[config.mk]
export PLATFORM = asap7
export DESIGN_NAME = serial_subtractor_32_bit
export DESIGN_NICKNAME = d
export VERILOG_FILES = /design/src/rtl/alu_pkg.sv /design/src/rtl/full_subtractor.sv /design/src/rtl/serial_subtractor_32_bit.sv
export SDC_FILE = /design/constraint.sdc
export NUM_CORES = 1
export LEC_CHECK = 0
export ABC_AREA = 1
export BUFFER_PORTS_ARGS = -buffer_cell BUFx2_ASAP7_75t_R
export CAP_MARGIN = 20
export CORE_MARGIN = 1
export CORE_UTILIZATION = 45
export CORNER = TC
export CTS_BUF_LIST = BUFx4_ASAP7_75t_R BUFx8_ASAP7_75t_R
export CTS_CLUSTER_SIZE = 12
export DETAILED_ROUTE_END_ITERATION = 7
export HOLD_SLACK_MARGIN = 6.0
export PLACE_DENSITY_LB_ADDON = 0.25
export SLEW_MARGIN = 5
export SYNTH_ARGS = -nofsm -noshare
export SYNTH_HDL_FRONTEND = slang
export SYNTH_SLANG_ARGS = --single-unit
[constraint.sdc]
# times in ps, capacitances in fF
create_clock -name clk -period 510 [get_ports clk]
set_clock_uncertainty 20 [all_clocks]
set_input_delay 51 -clock clk [delete_from_list [all_inputs] [get_ports clk]]
set_output_delay 51 -clock clk [all_outputs]
set_load 10 [all_outputs]
[src/rtl/alu_pkg.sv]
// Shared ALU definitions: datapath width and the serial subtractor's FSM states.
package alu_pkg;

    // Default datapath width, common to the adder and subtractor blocks.
    localparam int ALU_WIDTH = 32;

    // Serial subtractor sequencing states.
    typedef enum logic [1:0] {
        IDLE = 2'd0,
        RUN  = 2'd1,
        DONE = 2'd2
    } sub_state_e;

endpackage

[src/rtl/full_subtractor.sv]
// One-bit full subtractor cell: d = a - b - b_in, with borrow out.
module full_subtractor (
    input  logic a,
    input  logic b,
    input  logic b_in,
    output logic d,
    output logic b_out
);

    assign d     = a ^ b ^ b_in;
    assign b_out = (~a & b) | (~(a ^ b) & b_in);

endmodule

[src/rtl/serial_subtractor_32_bit.sv]
// Digit-serial subtractor: diff = a - b - b_in, DIGIT_W bits per clock,
// borrow carried between digits in a register. start/busy/done handshake.
module serial_subtractor_32_bit
    import alu_pkg::*;
#(
    parameter int WIDTH   = ALU_WIDTH,
    parameter int DIGIT_W = 4
) (
    input  logic             clk,
    input  logic             rst,
    input  logic             start,
    input  logic [WIDTH-1:0] a,
    input  logic [WIDTH-1:0] b,
    input  logic             b_in,
    output logic             busy,
    output logic             done,
    output logic [WIDTH-1:0] diff,
    output logic             b_out,
    output logic             overflow,
    output logic             zero
);

    localparam int N_DIG = WIDTH / DIGIT_W;
    localparam int CNT_W = (N_DIG > 1) ? $clog2(N_DIG) : 1;
    localparam logic [CNT_W-1:0] LAST_DIG = CNT_W'(N_DIG - 1);

    sub_state_e       state_q, state_d;
    logic [CNT_W-1:0] cnt_q, cnt_d;
    logic [WIDTH-1:0] a_q, a_d;
    logic [WIDTH-1:0] b_q, b_d;
    logic             borrow_q, borrow_d;
    logic [WIDTH-1:0] acc_q, acc_d;
    logic [WIDTH-1:0] diff_q, diff_d;
    logic             b_out_q, b_out_d;
    logic             ovf_q, ovf_d;
    logic             zero_q, zero_d;

    // Per-cycle digit datapath: borrow chain through DIGIT_W cells.
    logic [DIGIT_W:0]   chain;
    logic [DIGIT_W-1:0] dig;

    assign chain[0] = borrow_q;

    generate
        for (genvar i = 0; i < DIGIT_W; i++) begin : g_cell
            full_subtractor u_fs (
                .a     (a_q[i]),
                .b     (b_q[i]),
                .b_in  (chain[i]),
                .d     (dig[i]),
                .b_out (chain[i+1])
            );
        end
    endgenerate

    // Result shift register fills from the MSB side, so after the last digit
    // it holds the complete difference in natural bit order.
    logic [WIDTH+DIGIT_W-1:0] acc_wide;
    logic [WIDTH-1:0]         acc_next;
    logic                     accept;

    assign acc_wide = {dig, acc_q};
    assign acc_next = acc_wide[WIDTH+DIGIT_W-1:DIGIT_W];

    // A new operation is taken when idle, or at the edge closing the done
    // cycle, which gives back-to-back issue every N_DIG+1 cycles.
    assign accept = start && (state_q == IDLE || state_q == DONE);

    // Next-state and datapath update logic.
    always_comb begin
        // NOTE: every _d starts from its _q, so no path leaves a signal
        // unassigned and no latch is inferred.
        state_d  = state_q;
        cnt_d    = cnt_q;
        a_d      = a_q;
        b_d      = b_q;
        borrow_d = borrow_q;
        acc_d    = acc_q;
        diff_d   = diff_q;
        b_out_d  = b_out_q;
        ovf_d    = ovf_q;
        zero_d   = zero_q;

        case (state_q)
            IDLE: ;
            RUN: begin
                a_d      = a_q >> DIGIT_W;
                b_d      = b_q >> DIGIT_W;
                borrow_d = chain[DIGIT_W];
                acc_d    = acc_next;
                cnt_d    = cnt_q + 1'b1;
                if (cnt_q == LAST_DIG) begin
                    // The top digit of the operand registers still holds the
                    // latched operand MSBs, so overflow uses latched signs.
                    diff_d  = acc_next;
                    b_out_d = chain[DIGIT_W];
                    ovf_d   = (a_q[DIGIT_W-1] != b_q[DIGIT_W-1]) &&
                              (acc_next[WIDTH-1] != a_q[DIGIT_W-1]);
                    zero_d  = (acc_next == '0);
                    cnt_d   = '0;
                    state_d = DONE;
                end
            end
            DONE:    state_d = IDLE;
            default: state_d = IDLE;
        endcase

        if (accept) begin
            a_d      = a;
            b_d      = b;
            borrow_d = b_in;
            cnt_d    = '0;
            state_d  = RUN;
        end
    end

    // State and datapath registers with asynchronous reset.
    always_ff @(posedge clk or posedge rst) begin
        // NOTE: datapath registers are reset along with control so every
        // output and internal value is defined right after rst; there is no
        // memory array here, so this costs only reset fan-out.
        if (rst) begin
            state_q  <= IDLE;
            cnt_q    <= '0;
            a_q      <= '0;
            b_q      <= '0;
            borrow_q <= 1'b0;
            acc_q    <= '0;
            diff_q   <= '0;
            b_out_q  <= 1'b0;
            ovf_q    <= 1'b0;
            zero_q   <= 1'b0;
        end else begin
            // NOTE: non-blocking assignments so every register samples the
            // pre-edge values, independent of statement order.
            state_q  <= state_d;
            cnt_q    <= cnt_d;
            a_q      <= a_d;
            b_q      <= b_d;
            borrow_q <= borrow_d;
            acc_q    <= acc_d;
            diff_q   <= diff_d;
            b_out_q  <= b_out_d;
            ovf_q    <= ovf_d;
            zero_q   <= zero_d;
        end
    end

    assign busy     = (state_q == RUN);
    assign done     = (state_q == DONE);
    assign diff     = diff_q;
    assign b_out    = b_out_q;
    assign overflow = ovf_q;
    assign zero     = zero_q;

endmodule
Word-level counts from Yosys, hierarchy flattened

Cells that the tools add are included.

Logic and storage cells: 66
Bits in registers: 137
Input bits: 68

$add $sub $neg: 1
Bitwise gates (word level): 28
Equality and inequality tests: 7
Reduce and logical (&&, ||, !) cells: 8
Multiplexer cells: 12

Operator list:

| cell                                                   | count |
|---|---|
| two-way mux 32 bit                                     | 4 |
| zero test 32 bit                                       | 1 |
| two-way mux 3 bit                                      | 3 |
| bitwise AND 1 bit                                      | 8 |
| NOT 1 bit                                              | 8 |
| bitwise XOR 1 bit                                      | 8 |
| two-way mux 2 bit                                      | 2 |
| OR 1 bit                                               | 4 |
| one-hot mux 2 bit (2 select lines)                     | 1 |
| AND reduction 2 bit                                    | 2 |
| adder 3 x 1 -> 3 bit (second input constant)           | 1 |
| == test 3 bit (second input constant)                  | 1 |
| inequality test 3 x 1 -> 1 bit (second input constant) | 1 |
| == test 2 x 1 -> 1 bit (second input constant)         | 1 |
| == test 2 bit (second input constant)                  | 1 |
| logical AND 1 bit                                      | 2 |
| zero test 2 bit                                        | 1 |
| two-way mux 1 bit                                      | 2 |
| inequality test 1 bit                                  | 2 |
| inequality test 2 bit (second input constant)          | 1 |
| nonzero test 2 bit                                     | 1 |
| logical OR 1 bit                                       | 1 |

Logic depth before layout (Yosys ltp)

Word-level depth: 12
Mapped depth: 12
Mapped depth without buffers: 12

By module

From an unflattened synthesis, not the netlist that was laid out.

Cell total of the unflattened synthesis: 588
Area total of the unflattened synthesis: 91.008 sq um

By module, submodules not included:

| module                   | cells an instance | seq. area each (sq um) | area an instance (sq um) | instances |
|---|---|---|---|---|
| serial_subtractor_32_bit | 576               | 50.418                 | 89.609                   | 1 |
| full_subtractor          | 3                 | 0.000                  | 0.350                    | 4 |

Worst setup path before layout

Ideal clock, no wire load.

Path type: register to register
From: register b_q[0]
To: register zero_q, in the netlist zero
Arrival: 332.2 ps
Cell stages (with the launch flop): 12
Period minus slack after synthesis: 375.3 ps
Data required time: 466.9 ps
Setup time: 23.1 ps
Path buffers: 0
Slack: 134.7 ps
Path through: DFFASRHQNx1 > FAx1 > FAx1 > INVx1 > FAx1 > INVx1 > FAx1 > NOR2x1 > NAND2x1 > NOR2x1 > NAND3x1 > OAI21x1

Cells in the longest elaborated chain, start to end: 10
Elaborated cells on any way between the ends: 14

RTL lines:

| item                     | RTL line                        | RTL |
|---|---|---|
| start: declaration       | serial_subtractor_32_bit.sv:30  | `logic [WIDTH-1:0] b_q, b_d;` |
| start signal: assignment | serial_subtractor_32_bit.sv:126 | `b_q <= '0;` |
| start signal: assignment | serial_subtractor_32_bit.sv:139 | `b_q <= b_d;` |
| bitwise XOR 1 bit        | full_subtractor.sv:11           | `assign b_out = (~a & b) \| (~(a ^ b) & b_in);` |
| NOT 1 bit                | full_subtractor.sv:11           |  |
| bitwise AND 1 bit        | full_subtractor.sv:11           |  |
| OR 1 bit (*)             | full_subtractor.sv:11           |  |
| bitwise AND 1 bit (*)    | full_subtractor.sv:11           |  |
| OR 1 bit (*)             | full_subtractor.sv:11           |  |
| bitwise AND 1 bit (*)    | full_subtractor.sv:11           |  |
| OR 1 bit (*)             | full_subtractor.sv:11           |  |
| bitwise XOR 1 bit (*)    | full_subtractor.sv:10           | `assign d = a ^ b ^ b_in;` |
| named net acc_next[31]   | serial_subtractor_32_bit.sv:59  | `logic [WIDTH-1:0] acc_next;` |
| zero test 32 bit (*)     | serial_subtractor_32_bit.sv:99  | `zero_d = (acc_next == '0);` |
| end signal: assignment   | serial_subtractor_32_bit.sv:145 | `zero_q <= zero_d;` |
| end: declaration         | serial_subtractor_32_bit.sv:36  | `logic zero_q, zero_d;` |

The timed path passes the listed nets; every way through them passes the cells marked *.
A chain may end at the register's enable or synchronous reset.

Worst setup path after layout

From: register state_q[1]
To: output busy

Cells in the longest elaborated chain, start to end: 1

RTL lines:

| item                     | RTL line                        | RTL |
|---|---|---|
| start: declaration       | serial_subtractor_32_bit.sv:27  | `sub_state_e state_q, state_d;` |
| start signal: assignment | serial_subtractor_32_bit.sv:136 | `state_q <= state_d;` |
| == test 2 x 1 -> 1 bit   | serial_subtractor_32_bit.sv:149 | `assign busy = (state_q == RUN);` |
| end: declaration         | serial_subtractor_32_bit.sv:15  | `output logic busy,` |

No other way between the ends.

==> metrics.txt <==
outcome complete, no violations; Peak Freq 2270 MHz; number of global-route vias before repair 6572; RSZ-0062 raised after global routing false; global route overflow 0; Port Buf Inserts 104; area after detailed placement 106 µm²; HPWL Detailed 1220 µm; Arrival @ worst endpoint 370 ps; final max-slew violation count 0; TritonCTS clock tree done; detailed-routing iteration count for the pre-antenna-repair pass 4; Clock Pin Slew Worst Setup and Hold Paths 16 ps; cts bufs inserted 17; transition time of the tightest slew-check pin 261 ps; GRT Overall Usage approximately 8.6%; maximum fanout along the worst path 87; portion of the post-synthesis area used by sequential elements 54.6%; mapped cell area 92.3 µm²; largest net degree at the start of global routing 98; count of warnings emitted by yosys 1; Total Nets Final about 1000; fill cell instance count of the final layout roughly 1000; combined flip-flop and latch cell area between 50 and 60 µm²; final number of hold-violating endpoints 0; leakage dissipation 0.0731 µW; Crit Path Class register to output port; Pwr Total around 1600 µW; DR WL/cell roughly 1.7 µm; Post-route DRC 0; crit share post-route 86.4%; Die X 16.3 µm; setup tns final 0 ps; count of H-tree levels built during CTS 4; boundary pin count 105; clock network latency to the later pin of the worst-skew pair 77 ps; setup slack after layout around 69 ps; Root Buffer BUFx4; syn avg cell area between 0.15 and 0.2 µm²; multi-input combinational cell area 32.7 µm²; worst-case vdd ir drop 3.39 mV; clock period minus worst slack approximately 440 ps; library cells used by synthesis 28; Worst Setup End Kind output port; global-route wire length before repair 2990 µm; Die Footprint between 200 and 300 µm²; maxcap violations 0; number of buffers on the longest clock path 2; Diodes inserted 0; minimum setup slack after placement 105 ps; number of setup violations in the final report 0; row cnt 52; number of vias after detailed routing 6662; initial detailed-routing violation count 202; number of vias per cell 6.19; starting density of the core ~46%; gpl congestion 0.562; startpoint type of the worst setup path register; synthesized flop and latch total 133; Relative slew margins 18.6%; dpl cells 923; layout overhead on the synthesized area 29.8%; number of sinks on the clock net between 100 and 150; share of final-layout standard cells stronger than drive strength 1 between 30% and 40%; required time of the critical path 439 ps; number of standard cells in the final layout excluding fillers 1076; post-route cell area 120 µm²; areal power density over the cells between 10000 and 15000 nW/µm²; worst min-delay path category primary input to asynchronous set/reset pin; Die Y between 15 and 20 µm; Core Region 200 µm²; antenna-violating nets left 0; Syn Inst Count 613; Total Wirelength 1830 µm
[cell families (layout without fill, tap and decap cells)]
group | Yosys count | count (layout) | share of synthesized area (%)
other cells | 1 | 133 | 0.0474
fa+ha+maj | 4 | 4 | 0.884
compound gates | 141 | 141 | 18.9
flops | 133 | 133 | 54.6
buf+inv | 173 | 400 | 9.92
simple gates | 161 | 161 | 15.6
[through the flow]
step	utilization [%]	hold WS, ps
finish	59.8	6.88
floorplan	-	35.4
global route	59.8	6.07
global placement	53.2	38.1
detailed placement	53.2	38.6
CTS	59.6	6.05
[placed cells by master, fill, tap and decap left out]
master       instances
BUFx2              228
DFFASRHQNx1        133
TIEHIx1            133
INVx1              131
NOR2x1              72
AO21x1              66
AND3x1              42
AO221x1             29
BUFx8               21
NAND2x1             20
OR3x1               16
OA21x2              13
OA221x2             12
AOI221x1             8
INVx2                6
AO32x1               6
BUFx3                5
AND2x2               4
FAx1                 4
INVx4                3
OAI22x1              3
BUFx4                3
BUFx6f               3
NOR2x2               2
AND4x1               2
NAND3x1              2
OAI21x1              2
NAND2x2              1
AOI22x1              1
AOI211x1             1
[cell type report]
type | count | share of cell area, %
Sequential cell | 133 | 42.1
Multi-Input combinational cell | 306 | 27.3
Timing Repair Buffer | 236 | 14.6
Inverter | 135 | 5.05
Tie cell | 133 | 4.86
Clock buffer | 24 | 3.32
Tap cell | 104 | 2.53
Clock inverter | 5 | 0.243
[Yosys cell counts (all sizes together)]
master | number | area share (%)
DFFASRHQN | 133 | 55
AOI211 | 1 | 0.19
OR3 | 16 | 1.5
TIEHI | 1 | 0.047
NAND3 | 2 | 0.35
AND3 | 42 | 4.0
NOR2 | 74 | 7.1
FA | 4 | 0.88
AO221 | 29 | 4.6
AO21 | 66 | 6.3
AOI22 | 1 | 0.16
AND2 | 4 | 0.38
NAND2 | 21 | 2.1
AO32 | 6 | 0.76
OAI22 | 3 | 0.47
AOI221 | 8 | 1.8
OA221 | 12 | 3.0
BUF | 38 | 3.4
OAI21 | 2 | 0.25
INV | 135 | 6.5
OA21 | 13 | 1.4
AND4 | 2 | 0.22
[final timing paths]
kind                                        start                   to  slack, ps  depth (start not counted)
hold / removal                                rst   a_q[7]$_DFFE_PP0P_          7                          3
max in group asynchronous                     rst  b_q[19]$_DFFE_PP0P_        347                          4
min in group clk                             a[7]   a_q[7]$_DFFE_PP0P_         10                          4
hold reg to reg                b_q[9]$_DFFE_PP0P_   b_q[9]$_DFFE_PP0P_         39                          1
setup / recovery           state_q[1]$_DFFE_PP0P_                 busy         69                          4
setup reg to reg               a_q[0]$_DFFE_PP0P_     zero$_DFFE_PP0P_        106                         12
[registers in the layout (all words and copies together), names as in the netlist]
| signal | cells |
|---|---|
| a_q | 32 |
| acc_q | 28 |
| b_out | 1 |
| b_q | 32 |
| borrow_q | 1 |
| cnt_q | 3 |
| diff | 32 |
| overflow | 1 |
| state_q | 2 |
| zero | 1 |
[power by group]
group	switching, µW	internal, µW	leakage, µW
registers	90.7	494	0.0222
clock network	107	150	0.00563
logic	483	315	0.0452
total	681	959	0.0731
[repair_timing]
action                    4_1_cts  5_1_grt
gates resized for setup         0        0
hold endpoints to repair       90        8
hold buffers                  116        8
setup buffers                   0        0
[critical path, stage by stage (launching register included)]
cell and delay (ps):
DFFASRHQNx1 94, INVx4 35, NOR2x2 24, BUFx6f 60, BUFx2 59
[layer usage]
metal  up-vias  track usage, %  wire, µm
M5           0            2.31        54
M3         388            18.3       939
M2        3664            18.1       639
M4          60            3.08       192
M7           -               0         0
M1        2550               -         -
M6           0               0         0
Power figures use the tool's default switching activity.
